**config.mk**
```make
export PLATFORM = ihp-sg13g2
export DESIGN_NAME = imem_arbiter
export DESIGN_NICKNAME = d
export VERILOG_FILES = /design/src/rtl/imem_arbiter.sv
export SDC_FILE = /design/constraint.sdc
export NUM_CORES = 1
export LEC_CHECK = 0
export ABC_AREA = 0
export BUFFER_PORTS_ARGS = -buffer_cell sg13g2_buf_2
export CAP_MARGIN = 10
export CELL_PAD_IN_SITES_DETAIL_PLACEMENT = 1
export CELL_PAD_IN_SITES_GLOBAL_PLACEMENT = 1
export CORE_MARGIN = 20
export CORE_UTILIZATION = 20
export CTS_CLUSTER_DIAMETER = 120
export CTS_CLUSTER_SIZE = 4
export DETAILED_ROUTE_END_ITERATION = 16
export PLACE_DENSITY_LB_ADDON = 0.1
export SLEW_MARGIN = 10
export SYNTH_ARGS = -nofsm -noshare
export SYNTH_HDL_FRONTEND = slang
export SYNTH_SLANG_ARGS = --single-unit
```
**constraint.sdc**
```tcl
create_clock -name CLK -period 1.2 [get_ports CLK]
set_input_delay 0.18 -clock CLK [delete_from_list [all_inputs] [get_ports CLK]]
set_output_delay 0.18 -clock CLK [all_outputs]
set_load 0.05 [all_outputs]
```
**src/rtl/imem_arbiter.sv**
```systemverilog
// imem_arbiter: round-robin arbiter letting two CPU instruction caches share
// one RAM read port. The data side (dbusy) holds off new grants, but a fetch
// that is already in progress always runs to completion.
module imem_arbiter #(
  parameter bit FIRST_CPU = 1'b0
) (
  input  logic        CLK,
  input  logic        nRST,
  input  logic [1:0]  iREN,
  input  logic [31:0] iaddr0,
  input  logic [31:0] iaddr1,
  input  logic        dbusy,
  output logic [1:0]  iwait,
  output logic [31:0] iload0,
  output logic [31:0] iload1,
  output logic        ramREN,
  output logic [31:0] ramaddr,
  input  logic [31:0] ramload,
  input  logic [1:0]  ramstate,
  output logic [1:0]  grant
);

  localparam logic [1:0] RAM_ACCESS = 2'd2;

  typedef enum logic {IDLE = 1'b0, SERVE = 1'b1} state_t;

  state_t state_q, state_d;
  logic   g_q, g_d;        // CPU that owns the current transaction
  logic   last_q, last_d;  // CPU that most recently received a word
  logic   pick;

  // Only a lone requester wins outright. When both CPUs request, the CPU
  // that was not served last wins.
  assign pick = (iREN == 2'b11) ? ~last_q : iREN[1];

  // Next-state and output decode. The RAM is never addressed during an IDLE
  // cycle, so each grant costs one cycle of latency.
  always_comb begin
    state_d = state_q;
    g_d     = g_q;
    last_d  = last_q;
    iwait   = 2'b11;
    iload0  = '0;
    iload1  = '0;
    ramREN  = 1'b0;
    ramaddr = '0;
    grant   = 2'b00;
    case (state_q)
      IDLE: begin
        if (!dbusy && (iREN != 2'b00)) begin
          g_d     = pick;
          state_d = SERVE;
        end
      end
      SERVE: begin
        grant   = g_q ? 2'b10 : 2'b01;
        ramaddr = g_q ? iaddr1 : iaddr0;
        if (!iREN[g_q]) begin
          // The owner dropped its request. Release the RAM and keep last_q
          // unchanged, because no word was delivered.
          state_d = IDLE;
        end else begin
          ramREN = 1'b1;
          // FREE, BUSY and ERROR all leave the fetch in SERVE, so an ERROR
          // response just retries the same read.
          if (ramstate == RAM_ACCESS) begin
            iwait[g_q] = 1'b0;
            if (g_q) iload1 = ramload;
            else     iload0 = ramload;
            last_d  = g_q;
            state_d = IDLE;
          end
        end
      end
      default: state_d = IDLE;
    endcase
  end

  // State registers with synchronous active-low reset.
  always_ff @(posedge CLK) begin
    if (!nRST) begin
      state_q <= IDLE;
      g_q     <= FIRST_CPU;
      last_q  <= ~FIRST_CPU;
    end else begin
      state_q <= state_d;
      g_q     <= g_d;
      last_q  <= last_d;
    end
  end

endmodule

```
==> flow_summary.toml, run 1 <==
[outcome]
status = "completed"

[setup_path]
cp-start-kind = "flip-flop"
worstRegToRegCells = 6
crit_fanout = 8
cp_top_family = "simple AND/OR/NAND/NOR gates"
path_cells = "and2_2 > and3_2 > buf_8 > buf_16 > and2_1 > buf_8"
end_kind = "output port"
required_ns = 1.02
max_stage_delay_ns = 0.20
worst-path-stages = 6
path_class = "reg -> out"
crit_arrival_ns = 1.00
crit_top_cell = "buf_8"
crit_buf_inv = 3
cp_slowest_cell = "dfrbpq_2"
rrSetupSlack_ns = 0.37

[clocking]
cts_tree = "built"
cts.clk_slew.worst_paths_ns = 0.03
cts_root_buf = "buf_4"
cts_num_sinks = 3
cts-htree-levels = 1
clockBufferDepth = 2
numCtsBuffers = 3
insertion_delay_ns = 0.16

[floorplan]
tap_cells = 0
core_area_um2 = 10000
die_area_um2 = 20240
ioPinCount = 204
rows = 26
start_util_pct = 20.92
die_height_um = 142.3
die_x_um = 142.3

[route]
metal4_length_um = 68
wl_per_cell_um = 31.01
via_per_inst = 4.566
finalWirelength_um = 12280
drc = 0
dr_wl_metal3_um = 5108
via_count = 1808
detail-route-antenna-nets = 0
firstDrtPassIters = 4
wl_metal2_um = 7104
drtIter0Drc = 72

[finish]
area_growth_pct = 141.3
nNetsFinal = 500
diodes = 0
drive_above_1_share_pct = 60.35
fillers = 713
final_design_area_no_fill_um2 = 5048

[timing]
setup_tns_ns = 0
fin_crit_sh_pct = 98.32
finalWorstPathRequiredPeriod_ns = 1.180
max_slew_margin_pct = 94.29
rsz0062_at_grt = "true"
drv_fanout = 0
final_hold_viol_count = 0
drv_slew = 0
setup_violations = 0
timing.fmax_ghz = 0.8476
tightest_slew_ns = 0.1431
worst_slack_ns = 0.02013
fin_skew_ns = 0.001565

[synthesis]
netlist.area_leader.share_pct = 42.50
synth_area_leaders = "and2_1 (42%), mux2_1 (29%), buf_8 (7.9%), dfrbpq_1 (7.0%), buf_16 (2.2%)"
synth_comb_area_leader = "simple AND/OR/NAND/NOR gates"
synthCells = 170
synth_seq_cells = 3
syn_area_per_cell_um2 = 12.31
synth_seq_area_share_pct = 7.025
synth-xor-area-share_pct = 0
synth_compound_area_share_pct = 2.342
synthDistinctLibCells = 21
synth_mux_area_share_pct = 28.62
synth_area_um2 = 2092
yosys.area_share.simple_pct = 47.53
synth_largest_area_cell = "and2_1"
yosys_warnings = 1

[place]
place.gp.congestion = 0.6050
dp_hpwl_um = 10190
port_buffers = 203
place_ws_ns = 0.03313
placed_area_um2 = 3937

[grt]
grt_pass1_wl_um = 15550
antenna_found_initial = 0
grt.total_usage_pct = 7.286
grt_pass1_vias = 1918
grt_max_degree = 9
grt_overflow = 0

[pwr]
power_density_nw_per_um2 = 145.2
max-vdd-ir-drop_mv = 0.7753
cellLeakagePower_nw = 342.6

[min_path]
hold_path_class = "in -> reg"
whs_path_depth = 2

[job]
maxCapViolCount = 0
## area by class of cell
class | count | area [um2] | area share [%]
Inverter | 4 | 21.77 | 0.4313
Tie cell | 3 | 21.77 | 0.4313
Clock buffer | 3 | 43.55 | 0.8627
Timing Repair Buffer | 235 | 3148 | 62.37
Clock inverter | 1 | 5.443 | 0.1078
Multi-Input combinational cell | 147 | 1657 | 32.82
Sequential cell | 3 | 150.6 | 2.983
## worst register-to-register path, stage by stage, from the launching register on
cell and delay, ns:
dfrbpq_2 0.20, and2_2 0.11, and3_2 0.15, buf_8 0.10, buf_1 0.07, inv_1 0.04, nand3_1 0.04
## synth_stat cells (all sizes together)
cell type,count
and2,98
mux2,33
buf,15
inv,4
dfrbpq,3
nand3,3
a21oi,2
nor2,2
nor2b,2
o21ai,2
a21o,1
and3,1
nand2,1
nand2b,1
nand3b,1
tiehi,1
## final timing paths
check,from,to
setup reg to reg,g_q,last_q
hold / removal,nRST,last_q
hold reg to reg,last_q,last_q
setup / recovery,g_q,iload1[20]
## per-stage QoR
stage | instances | utilization (%) | hold WS, ns | power [mW]
2_1_floorplan | 172 | - | 0.2607 | 0.3858
3_3_place_gp | 387 | 39.37 | 0.3312 | 0.5632
3_5_place_dp | 387 | 39.37 | 0.3251 | 0.5685
4_1_cts | 394 | 44.10 | 0.1722 | 0.7103
5_1_grt | 396 | 50.47 | 0.1774 | 0.7662
6_report | 396 | 50.47 | 0.1721 | 0.7328
## metal layers
metal	vias to the layer above	track usage, %	share of wire, %
Metal4	0	0	0.55
Metal3	6	11.01	42
Metal1	994	-	-
Metal5	-	0	0
Metal2	808	19.13	58
## cell families (layout without fill, tap and decap cells)
family                 count (synthesis)  count (layout)
DFF                                    3               3
AOI/OAI and AO/OA                      5               5
buffers and inverters                 19             243
other                                  1               3
and+or+nand+nor                      109             109
muxes                                 33              33
## cell usage in the layout (no fill, tap or decap), drive strengths merged
cell / count
inv: 5
nand3b: 1
and2: 98
tiehi: 3
dfrbpq: 3
nand2: 1
a21oi: 2
and3: 1
a21o: 1
nand3: 3
buf: 238
nor2b: 2
nand2b: 1
nor2: 2
o21ai: 2
mux2: 33
## state kept, by name (all words and copies together) (netlist names)
register / cells
g_q: 1
last_q: 1
state_q: 1
## repair_timing
item | 4_1_cts | 5_1_grt
gates resized for setup | 63 | 88
hold buffers | 0 | 0
endpoints found under the hold margin | 0 | 0
setup endpoints to repair | 87 | 72
setup buffers | 3 | 2
pin swaps | 11 | 23
## power breakdown
group,total (mW),internal (mW),switching (mW)
clock network,0.131,0.0932,0.0375
registers,0.140,0.138,0.00237
logic,0.462,0.232,0.229
total,0.733,0.463,0.269
No activity file was read; power rests on OpenSTA's default activity.
==> run 2, diff against run 1 <==
==> constraint.sdc (replaced) <==
create_clock -name CLK -period 1.2 [get_ports CLK]
set_input_delay 0 -clock CLK [delete_from_list [all_inputs] [get_ports CLK]]
set_output_delay 0 -clock CLK [all_outputs]
set_load 0.05 [all_outputs]
==> run 2 against run 1 <==
Effect of this change:
- final cell count is 0.76% lower
- non-clock buffer count is 3 lower
- sequential share of layout area rose by 0.65 points
- die area stayed put
- worst setup slack better by 0.067 ns
- clock power hardly changed
- hold slack worse by 0.12 ns
- sequential power hardly changed
- critical path type unchanged
==> flow_summary.toml, run 2 (synthesis gave the netlist of run 1 again) <==
[clocking]
cts-htree-levels = 1
cts_tree = "built"
cts_num_sinks = 3
numCtsBuffers = 3
cts.clk_slew.worst_paths_ns = 0.03
clockBufferDepth = 2
cts_root_buf = "buf_4"
insertion_delay_ns = 0.16

[finish]
final_cell_mix = "buf_2 (203), and2_1 (97), mux2_1 (33)"
drive_above_1_share_pct = 56.23
final_core_util_pct = 40.49
reg.largest.list = "g_q (1), last_q (1), state_q (1)"
layout_commonest_cell = "buf_2"
nNetsFinal = 497
area_growth_pct = 93.58
diodes = 0

[setup_path]
cp_slowest_cell = "dfrbpq_1"
cp_top_family = "simple AND/OR/NAND/NOR gates"
crit_buf_inv = 3
path_cells = "and2_2 > and3_2 > buf_2 > buf_1 > and2_1 > buf_2"
required_ns = 1.20
crit_arrival_ns = 1.11
cp-start-kind = "flip-flop"
worst-path-stages = 6
end_kind = "output port"
crit_fanout = 6
worstRegToRegCells = 6
cp-startpoint = "state_q"
path_class = "reg -> out"
reg2reg_from = "state_q"
crit_top_cell = "buf_2"
max_stage_delay_ns = 0.20

[route]
dr_wl_metal3_um = 5071
detail-route-antenna-nets = 0
drtIter0Drc = 47
drc = 0
wl_metal2_um = 6129
metal4_length_um = 57
via_per_inst = 4.476
wl_per_cell_um = 28.65
via_count = 1759
firstDrtPassIters = 4
finalWirelength_um = 11260

[timing]
drv_fanout = 0
drv_slew = 0
max_slew_margin_pct = 94.19
timing.fmax_ghz = 0.8983
setup_violations = 0
fin_crit_sh_pct = 92.77
timing.hold.ws_ns = 0.05206
setup_tns_ns = 0
finalWorstPathRequiredPeriod_ns = 1.113
final_hold_viol_count = 0
fin_skew_ns = 0.002079
tightest_slew_ns = 0.1457

[grt]
grt_pass1_vias = 1899
grt.total_usage_pct = 7.099
grt_pass1_wl_um = 15060
grt_overflow = 0
antenna_found_initial = 0
grt_max_degree = 9

[place]
dp_hpwl_um = 10280
place.gp.congestion = 0.5914
port_buffers = 203

[floorplan]
ioPinCount = 204
die_height_um = 142.3
tap_cells = 0
die_area_um2 = 20240
core_area_um2 = 10000
rows = 26
die_x_um = 142.3
start_util_pct = 20.92

[min_path]
hold_path_class = "in -> reg"
worstHoldStart = "iREN[1]"
whs_path_depth = 3

[job]
maxCapViolCount = 0

[pwr]
power_mw = 0.6998
max-vdd-ir-drop_mv = 1.290
power_density_nw_per_um2 = 172.8
cellLeakagePower_nw = 362.2

[outcome]
status = "completed"
run 2: worst paths after layout:
path                                  end  slack [ns]
worst max-delay path            iload1[0]        0.09
worst min-delay path                  g_q        0.05
worst max register to register     last_q        0.33
worst min register to register     last_q        0.33
run 2: final cells by class:
cell class | count | area [um2]
Clock buffer | 3 | 43.55
Clock inverter | 1 | 5.443
Fill cell | 813 | 5951
Inverter | 4 | 21.77
Multi-Input combinational cell | 147 | 1644
Sequential cell | 3 | 147.0
Tie cell | 3 | 21.77
Timing Repair Buffer | 232 | 2166
run 2: tightest hold or removal path: stages:
cell,delay (ns)
buf_2,0.07
nand3_1,0.04
a21oi_1,0.06
run 2: repair_timing:
item	CTS	global route
endpoints found under the setup margin	43	47
gates resized for setup	5	12
hold buffers	1	0
hold endpoints to repair	1	0
pin swaps	2	2
setup buffers	1	4
run 2: stage by stage:
stage / worst slack (ns) / area, um2 / std cells
4_1_cts: 0.006520 / 3970 / 389
6_report: 0.08673 / 4050 / 393
3_5_place_dp: 0.06245 / 3874 / 383
2_1_floorplan: 0.05358 / 2107 / 172
3_3_place_gp: 0.1665 / 3852 / 380
5_1_grt: -0.002503 / 4050 / 393
run 2: metal layers:
metal   vias up  track usage [%]  share of wire, %
Metal4        0                0              0.51
Metal3        6            11.36                45
Metal1      981                -                 -
Metal2      772            17.80                54
Metal5        -                0                 0
run 2: power breakdown:
group / total, mW / switching, mW / internal, mW
clock network: 0.132 / 0.0389 / 0.0932
registers: 0.138 / 0.00209 / 0.136
logic: 0.429 / 0.221 / 0.208
